### src/rtl/dz_rx_scanner.sv
// DZ-11 receive scanner: polls eight UART receivers round-robin and pushes
// each received character into the receive SILO as {line, char}.
module dz_rx_scanner (
    input  logic        clk,
    input  logic        rst,
    input  logic        clken,
    input  logic        clr,
    input  logic        mse,
    input  logic [7:0]  rxena,
    input  logic [7:0]  rxfull,
    input  logic [63:0] rxdata,
    output logic [7:0]  rxclr,
    output logic [10:0] fifo_din,
    output logic        fifo_wr,
    output logic [7:0]  lost
);

    localparam logic [1:0] ST_SCAN = 2'd0;
    localparam logic [1:0] ST_PUSH = 2'd1;
    localparam logic [1:0] ST_HOLD = 2'd2;

    logic [1:0] state;
    logic [2:0] ptr;
    logic [1:0] hold_cnt;
    logic [7:0] cur_char;

    assign cur_char = rxdata[{ptr, 3'b000} +: 8];

    always_ff @(posedge clk or posedge rst) begin
        if (rst) begin
            state    <= ST_SCAN;
            ptr      <= '0;
            hold_cnt <= '0;
            rxclr    <= '0;
            fifo_din <= '0;
            fifo_wr  <= 1'b0;
            lost     <= '0;
        end else if (clr) begin
            state    <= ST_SCAN;
            ptr      <= '0;
            hold_cnt <= '0;
            rxclr    <= '0;
            fifo_wr  <= 1'b0;
            lost     <= '0;
        end else if (clken) begin
            case (state)
                ST_SCAN: begin
                    if (mse) begin
                        if (rxfull[ptr]) begin
                            rxclr      <= '0;
                            rxclr[ptr] <= 1'b1;
                            if (rxena[ptr]) begin
                                fifo_din <= {ptr, cur_char};
                                fifo_wr  <= 1'b1;
                            end else if (lost != '1) begin
                                lost <= lost + 8'd1;
                            end
                            state <= ST_PUSH;
                        end else begin
                            ptr <= ptr + 3'd1;
                        end
                    end
                end
                ST_PUSH: begin
                    fifo_wr  <= 1'b0;
                    rxclr    <= '0;
                    hold_cnt <= '0;
                    state    <= ST_HOLD;
                end
                ST_HOLD: begin
                    // Fourth HOLD tick leaves regardless, so a stuck UART cannot starve the rest
                    if (!rxfull[ptr] || hold_cnt == 2'd3) begin
                        ptr   <= ptr + 3'd1;
                        state <= ST_SCAN;
                    end else begin
                        hold_cnt <= hold_cnt + 2'd1;
                    end
                end
                default: state <= ST_SCAN;
            endcase
        end
    end

endmodule

### config.mk
export PLATFORM = ihp-sg13g2
export DESIGN_NAME = dz_rx_scanner
export DESIGN_NICKNAME = d
export VERILOG_FILES = /design/src/rtl/dz_rx_scanner.sv
export SDC_FILE = /design/constraint.sdc
export NUM_CORES = 1
export LEC_CHECK = 0
export BUFFER_PORTS_ARGS = -buffer_cell sg13g2_buf_2
export CAP_MARGIN = 15
export CORE_ASPECT_RATIO = 0.75
export CORE_MARGIN = 18
export CORE_UTILIZATION = 45
export CTS_CLUSTER_DIAMETER = 80
export DETAILED_ROUTE_END_ITERATION = 7
export PLACE_DENSITY = 0.74
export REMOVE_ABC_BUFFERS = 1
export SETUP_SLACK_MARGIN = 0.15
export SYNTH_ARGS = -nofsm -noshare
export SYNTH_HDL_FRONTEND = slang
export SYNTH_SLANG_ARGS = --single-unit
export TNS_END_PERCENT = 1
### constraint.sdc
create_clock -name clk -period 1.51 [get_ports clk]
set_input_delay 0.2265 -clock clk [delete_from_list [all_inputs] [get_ports clk]]
set_output_delay 0.2265 -clock clk [all_outputs]
set_load 0.02 [all_outputs]
-- Word level (Yosys, flattened, before mapping)
Cells that the tools add are included.
- reductions and logical operators: 19
- equal/unequal tests: 11
- shifts and indexed selects: 1
- bitwise logic cells: 1
- $lt $le $gt $ge: 2
- $add $sub $neg: 3
- multiplexer cells: 40
- operators by type and width (operator ; number):
    two-way mux 8 bit ; 11
    indexed part select 64 x 7 -> 8 bit ; 1
    != test 3 bit, second input constant ; 6
    two-way mux 2 bit ; 8
    one-hot mux 8 bit (2 select lines) ; 1
    two-way mux 3 bit ; 5
    AND reduction 6 bit ; 2
    AND reduction 5 bit ; 2
    nonzero test 2 bit ; 5
    nonzero test 3 bit ; 3
    adder 8 x 1 -> 8 bit, second input constant ; 1
    two-way mux 1 bit ; 8
    != test 8 bit, second input constant ; 1
    AND reduction 4 bit ; 2
    binary-select mux 1 bit (select 3 bit) ; 2
    one-hot mux 2 bit (3 select lines) ; 1
    one-hot mux 3 bit (2 select lines) ; 1
    == test 2 bit, second input constant ; 2
    less-than comparator 3 x 4 -> 1 bit, second input constant ; 1
    one-hot mux 2 bit (2 select lines) ; 1
    adder 3 x 1 -> 3 bit, second input constant ; 1
    demux 1 bit (select 3 bit) ; 1
    >= comparator 3 x 1 -> 1 bit, second input constant ; 1
    AND reduction 3 bit ; 1
    9 further kinds ; 9
- word-level logic and storage cells: 84
- input port bits: 85
- output and inout bits: 28
- flip-flop bits (word level): 35

-- Longest topological paths before layout
Gate-level depths: netlist of the first run.
- word-level depth: 9
- gate-level depth with buffers: 8
- depth with buffers taken out: 5

-- Worst setup path after synthesis of the first run
Ideal clock, no wire load.
- path kind: reg-to-reg
- start: register ptr[2]
- end: register lost[5]
- required time: 1388 ps
- setup time: 122 ps
- path buffers: 1
- cell stages (with the launch flop): 7
- slack: 199 ps
- clock period less this slack: 1311 ps
- arrival: 1190 ps
- path through: dfrbpq_1 inv_1 mux4_1 a221oi_1 buf_2 and3_1 mux2_1
- longest elaborated chain between the ends: 4
- elaborated cells on any way between the ends: 7
- classes of those cells: eq/ne: 1; mux: 4; reduce/logical: 2
- ends and longest elaborated chain (element ; RTL line ; RTL):
    from (decl) ; 23 ; logic [2:0] ptr;
    from (signal assigned) ; 60 ; ptr <= ptr + 3'd1;
    from (signal assigned) ; 73 ; ptr <= ptr + 3'd1;
    binary-select mux 1 bit (select 3 bit), on equally long branches ; 52, 49 ;
    two-way mux 1 bit, on equally long branches ; 52, 49 ;
    != test 2 bit (no source line) or nonzero test 2 bit (tied branches) ; - ;
    AND reduction 6 bit (no source line) (*) ; - ;
    to (signal assigned) ; 56 ; lost <= lost + 8'd1;
    to (decl) ; 15 ; output logic [7:0] lost
Every way passes the cells marked *; elsewhere a longest branch is shown, timed or not. The select of a mux whose other input is x is not followed.
A chain may end at the register's enable or synchronous reset.

-- Worst setup path in the final report of the first run
- start: register ptr[0]
- end: register rxclr[6]
- longest elaborated chain between the ends: 9
- elaborated cells on any way between the ends: 14
- classes of those cells: order compare: 2; eq/ne: 1; mux: 9; reduce/logical: 2
- ends and longest elaborated chain (element ; RTL line ; RTL):
    less-than comparator 3 x 4 -> 1 bit (implied by the code) or >= comparator 3 x 1 -> 1 bit (tied branches) ; 51 ; rxclr[ptr] <= 1'b1;
    logical AND 1 bit (implied by the code) ; 51 ;
    two-way mux 1 bit (implied by the code) ; 51 ;
    demux 1 bit (select 3 bit) ; 51 ;
    two-way mux 8 bit ; 49 ; if (rxfull[ptr]) begin
    two-way mux 8 bit ; 48 ; if (mse) begin
    one-hot mux 8 bit (2 select lines) ; 46 ; case (state)
    two-way mux 8 bit ; 45 ; end else if (clken) begin
    two-way mux 8 bit ; 38 ; end else if (clr) begin
    to (signal assigned) ; 42 ; rxclr <= '0;
    to (signal assigned) ; 50 ; rxclr <= '0;
    to (signal, indexed assignment) ; 51 ;
    to (decl) ; 12 ; output logic [7:0] rxclr,
Several ways; a longest one is shown, not always the timed one. The select of a mux whose other input is x is not followed.

==> results of run 1 <==
[state kept, by name, summed over array words and instances, names as in the netlist]
name,flops
fifo_din,11
lost,8
rxclr,8
ptr,3
hold_cnt,2
state,2
fifo_wr,1
[timing repair]
action | CTS | global route
setup buffers | 1 | 6
endpoints found under the setup margin | 23 | 29
resized for setup | 10 | 8
pin swaps | 3 | 8
[final cells by class]
type	count	area share (%)
inverter	13	1.18
multi-input combinational	199	42.9
clock inverter	5	0.454
sequential	35	28.7
clock buffer	9	2.18
timing repair buffer	163	24.6
[cells in the final DEF (no fill, tap or decap), drive strengths merged]
cell	n
a221oi	10
or2	3
a21o	1
nor2b	19
nor4	8
inv	18
or4	1
and2	11
and3	2
o21ai	10
nand4	10
a22oi	8
nand2	9
nor3	5
mux2	38
nand3b	1
nand2b	8
dfrbpq	35
and4	3
a21oi	10
mux4	11
nor2	22
buf	172
nand3	9
[routing by layer]
| layer | global-route usage, % | share of wire [%] | vias up |
|---|---|---|---|
| Metal1 | - | - | 1328 |
| Metal2 | 22.0 | 56 | 1233 |
| Metal3 | 12.8 | 41 | 74 |
| Metal4 | 0 | 3.2 | 2 |
| Metal5 | 0 | 0.016 | - |
[synthesized netlist by cell type]
cell,number,share of area (%)
and2_1,11,2.2
nand2_1,9,1.4
nor2_1,21,3.4
or2_1,3,0.60
buf_1,12,1.9
dfrbpq_1,35,38
o21ai_1,10,2.0
and3_1,1,0.28
nand4_1,10,2.4
mux4_1,11,9.2
or4_1,1,0.32
nand3b_1,1,0.28
inv_1,13,1.6
a21o_1,1,0.28
mux2_1,38,15
a22oi_1,8,1.9
and3_2,1,0.28
nor2_2,1,0.24
buf_4,2,0.64
nor4_2,1,0.48
buf_8,1,0.52
nand3_1,9,1.8
nor2b_1,19,3.8
nand2b_1,8,1.6
nor3_1,5,1.0
nor4_1,7,1.7
and4_1,3,0.96
buf_2,5,1.0
a21oi_1,10,2.0
a221oi_1,10,3.2
[logic make-up after synthesis]
kind of cell / count (synthesis) / share of synthesized area (%)
AO/OA/AOI/OAI: 39 / 9.39
buffers and inverters: 33 / 5.64
flip-flops: 35 / 37.8
multiplexers: 49 / 24.4
AND/OR/NAND/NOR: 111 / 22.7
[worst paths after layout]
| path | endpoint | cells past startpoint | slack, ns |
|---|---|---|---|
| max in group asynchronous | fifo_din[2] | 3 | 0.86 |
| min reg2reg | rxclr[7] | 2 | 0.30 |
| max reg2reg | rxclr[6] | 7 | 0.13 |
| max | rxclr[6] | 7 | 0.13 |
| min | rxclr[3] | 4 | 0.26 |
| min in group asynchronous | hold_cnt[1] | 2 | 0.37 |
[critical path, stage by stage, from the launching register on]
cell and delay, ns:
dfrbpq_2 0.22, buf_8 0.09, mux2_1 0.16, a22oi_1 0.15, and3_2 0.21, o21ai_1 0.13
buf_1 0.15, o21ai_1 0.13
[where the power goes]
part / switching [mW] / internal (mW)
Clock: 0.231 / 0.228
Sequential: 0.0524 / 1.43
Combinational: 0.319 / 0.354
==> flow_summary.json, run 1 <==
{
  "status": "finished, final reports clean",
  "num_rows": 22,
  "fin_nets": 506,
  "ctsHtreeMaxLevel": 3,
  "multi_input_area_um2": 2570,
  "first_pass_iters": 4,
  "p_leak_nw": 258,
  "drv_slew": 0,
  "ir_worst_vdd_mv": 7.21,
  "fin_setup_tns_ns": 0,
  "cp-start-kind": "register",
  "rsz0062_at_grt": "true",
  "viasPerCell": 6.22,
  "clkTransAtPathRegs_ns": 0.05,
  "min_from": "mse",
  "slew_headroom_pct": 87.9,
  "fin_util_pct": 62.3,
  "drive_gt1_share_pct": 34.0,
  "nFillCells": 535,
  "r2r-start": "ptr[0]",
  "numCtsBuffers": 9,
  "fmax_ghz": 0.722,
  "vias": 2637,
  "period_share_pct": 91.7,
  "finClkSkew_ns": 0.00849,
  "dp_hpwl_mm": 9.77,
  "n_antenna_cell": 0,
  "ctsLongestPathBuffers": 2,
  "synthCells": 267,
  "maxCapViolations": 0,
  "synth_cell_types": 30,
  "gp_routability_congestion": 0.546,
  "initialDrtViolationCount": 163,
  "root_buffer": "buf_4",
  "ant_nets": 0,
  "antenna_found_initial": 0,
  "min_path_type": "in2reg",
  "yosys_register_bits": 35,
  "required_ns": 1.60,
  "yosys_warnings": 1,
  "wl_per_cell_um": 28.6,
  "grt_overflow": 0,
  "critPathLaunch": "ptr[0]",
  "pre_cts_ws_ns": 0.0192,
  "grt_use_total_pct": 8.43,
  "clock_latency_ns": 0.23,
  "start_util_pct": 47.2,
  "core_um2": 9620,
  "grt_pass1_wl_mm": 18.0,
  "drcViolationCount": 0,
  "wl_metal4_um": 384,
  "routed_wl_mm": 12.1,
  "io_buffers": 112,
  "grt_start_max_net_pins": 9,
  "syn2layout_area_growth_pct": 32.1,
  "dp_cells": 403,
  "p_per_area_nw_per_um2": 436,
  "die-area_um2": 18700,
  "io_pins": 113,
  "path_class": "reg2reg",
  "wl_metal2_mm": 6.76,
  "placed_cell_area_um2": 5720,
  "setup_viol_count_final": 0,
  "fp.dieW_um": 152,
  "routed-wl-metal3_mm": 4.99,
  "hold_viol": 0,
  "taps": 0,
  "p_total_mw": 2.61,
  "yosysSeqAreaShare_pct": 37.8,
  "instances_no_fill": 424,
  "finalInstanceArea_um2": 5990,
  "cts_tree": "done",
  "register_area_um2": 1720,
  "period_needed_ns": 1.38,
  "syn-cell-area_um2": 4540,
  "grt_pass1_vias": 2699,
  "whs_ns": 0.261,
  "path_max_fanout": 7,
  "cp_data_arrival_time_ns": 1.47,
  "endpoint_kind": "register",
  "setup_ws_ns": 0.125,
  "max_slew.worst_pin.slew_ns": 0.304,
  "cts.sinks": 35,
  "die_h_um": 123,
  "drv_fanout": 0,
  "hold_buffers": 0,
  "syn_avg_cell_area_um2": 17.0
}
No activity file was read; power rests on OpenSTA's default activity.
==> run 2: changes to the inputs <==
--- a/config.mk
+++ b/config.mk
@@ -7,7 +7,7 @@
 export LEC_CHECK = 0
 export BUFFER_PORTS_ARGS = -buffer_cell sg13g2_buf_2
 export CAP_MARGIN = 15
-export CORE_ASPECT_RATIO = 0.75
+export CORE_ASPECT_RATIO = 0.8
 export CORE_MARGIN = 18
 export CORE_UTILIZATION = 45
 export CTS_CLUSTER_DIAMETER = 80
==> flow_summary.json, run 2 (synthesis results as in run 1) <==
{
  "whs_ns": 0.261,
  "drcViolationCount": 0,
  "gp_routability_congestion": 0.568,
  "slew_headroom_pct": 88.6,
  "num_rows": 23,
  "top_regs": "fifo_din (11), lost (8), rxclr (8)",
  "maxCapViolations": 0,
  "hold_viol": 0,
  "clkTransAtPathRegs_ns": 0.04,
  "die_h_um": 126,
  "taps": 0,
  "path_max_fanout": 8,
  "grt_overflow": 0,
  "final_cell_mix": "120 x buf_2, 41 x buf_1, 38 x mux2_1, 33 x dfrbpq_1, 21 x nor2_1",
  "antenna_found_initial": 0,
  "required_ns": 1.62,
  "root_buffer": "buf_4",
  "p_total_mw": 2.59,
  "ant_nets": 0,
  "cp-start-kind": "register",
  "fp.dieW_um": 148,
  "grt_pass1_wl_mm": 17.6,
  "io_pins": 113,
  "p_leak_nw": 263,
  "dp_hpwl_mm": 9.55,
  "status": "finished, final reports clean",
  "fin_nets": 509,
  "ctsHtreeMaxLevel": 3,
  "period_needed_ns": 1.34,
  "fin_setup_tns_ns": 0,
  "setup_ws_ns": 0.166,
  "wl_per_cell_um": 27.1,
  "rsz0062_at_grt": "true",
  "cts_tree": "done",
  "top_register": "fifo_din",
  "path_class": "reg2reg",
  "clock_latency_ns": 0.23,
  "p_per_area_nw_per_um2": 432,
  "pre_cts_ws_ns": -0.0198,
  "die-area_um2": 18600,
  "drv_fanout": 0,
  "fin_util_pct": 61.8,
  "numCtsBuffers": 9,
  "syn2layout_area_growth_pct": 32.4,
  "cp_slowest_cell": "dfrbpq_2",
  "drive_gt1_share_pct": 33.0,
  "n_antenna_cell": 0,
  "finClkSkew_ns": 0.00734,
  "min_path_type": "in2reg",
  "endpoint_kind": "register",
  "cts.sinks": 35,
  "viasPerCell": 6.01,
  "ir_worst_vdd_mv": 6.74,
  "max_slew.worst_pin.slew_ns": 0.287,
  "cp_data_arrival_time_ns": 1.45,
  "grt_use_total_pct": 8.37,
  "routed_wl_mm": 11.6,
  "drv_slew": 0,
  "period_share_pct": 89.0,
  "first_pass_iters": 4,
  "grt_pass1_vias": 2690,
  "setup_viol_count_final": 0,
  "hold_buffers": 0,
  "grt_start_max_net_pins": 9,
  "ctsLongestPathBuffers": 2,
  "core_um2": 9720,
  "io_buffers": 112,
  "path_cells": "buf_8 > mux2_1 > a22oi_1 > buf_1 > nand4_1 > buf_1 > mux2_1 > nand2b_1",
  "slowest_delay_ns": 0.22,
  "largest_register_ffs": 11,
  "start_util_pct": 46.7,
  "initialDrtViolationCount": 140,
  "vias": 2568,
  "final_common_cell": "buf_2",
  "fmax_ghz": 0.744
}
-- run 2: changes by cell type in the layout (fill, tap and decap cells not counted), sizes merged --
cell and delta:
buf +3
-- run 2: final cells by class --
type	instances	area [µm²]
clock buffer	9	131
clock inverter	5	27.2
fill	545	3720
inverter	13	70.8
multi-input combinational	199	2570
sequential	35	1720
timing repair buffer	166	1490
-- run 2: repair_timing --
item                                    CTS  global route
setup buffers                             4             8
resized for setup                         9            11
endpoints found under the setup margin   29            31
pin swaps                                 1             6
-- run 2: where the power goes --
part	total (mW)	switching, mW	internal [mW]
registers	1.47	0.0489	1.43
logic	0.653	0.307	0.346
clock network	0.467	0.239	0.228
total	2.59	0.594	2.00
-- run 2: per-stage QoR --
step / instances / cell area [µm²]
floorplan: 247 / 4350
global placement: 401 / 5680
detailed placement: 401 / 5680
CTS: 419 / 5900
global route: 427 / 6010
finish: 427 / 6010
-- run 2: critical path, delay by kind of cell, from the launching register on --
family	cells	cell delay, ns
AOI/OAI and AO/OA	1	0.11
buffers and inverters	3	0.33
DFF	1	0.22
muxes	2	0.28
and+or+nand+nor	2	0.28
-- run 2: worst paths after layout --
| check | start | end | slack (ns) | cells past startpoint |
|---|---|---|---|---|
| worst max-delay path | ptr[0] | ptr[0] | 0.17 | 8 |
| worst min-delay path | mse | rxclr[3] | 0.26 | 4 |
| worst max register to register | ptr[0] | ptr[0] | 0.17 | 8 |
| worst min register to register | rxclr[7] | rxclr[7] | 0.30 | 2 |
| max in group asynchronous | rst | ptr[2] | 0.86 | 3 |
| min in group asynchronous | rst | hold_cnt[0] | 0.35 | 2 |
-- run 2: routing by layer --
| layer | vias up | global-route usage [%] | routed length, µm |
|---|---|---|---|
| Metal5 | - | 0 | 0 |
| Metal4 | 0 | 0.647 | 527 |
| Metal3 | 67 | 11.8 | 4600 |
| Metal2 | 1161 | 22.3 | 6450 |
| Metal1 | 1340 | - | - |
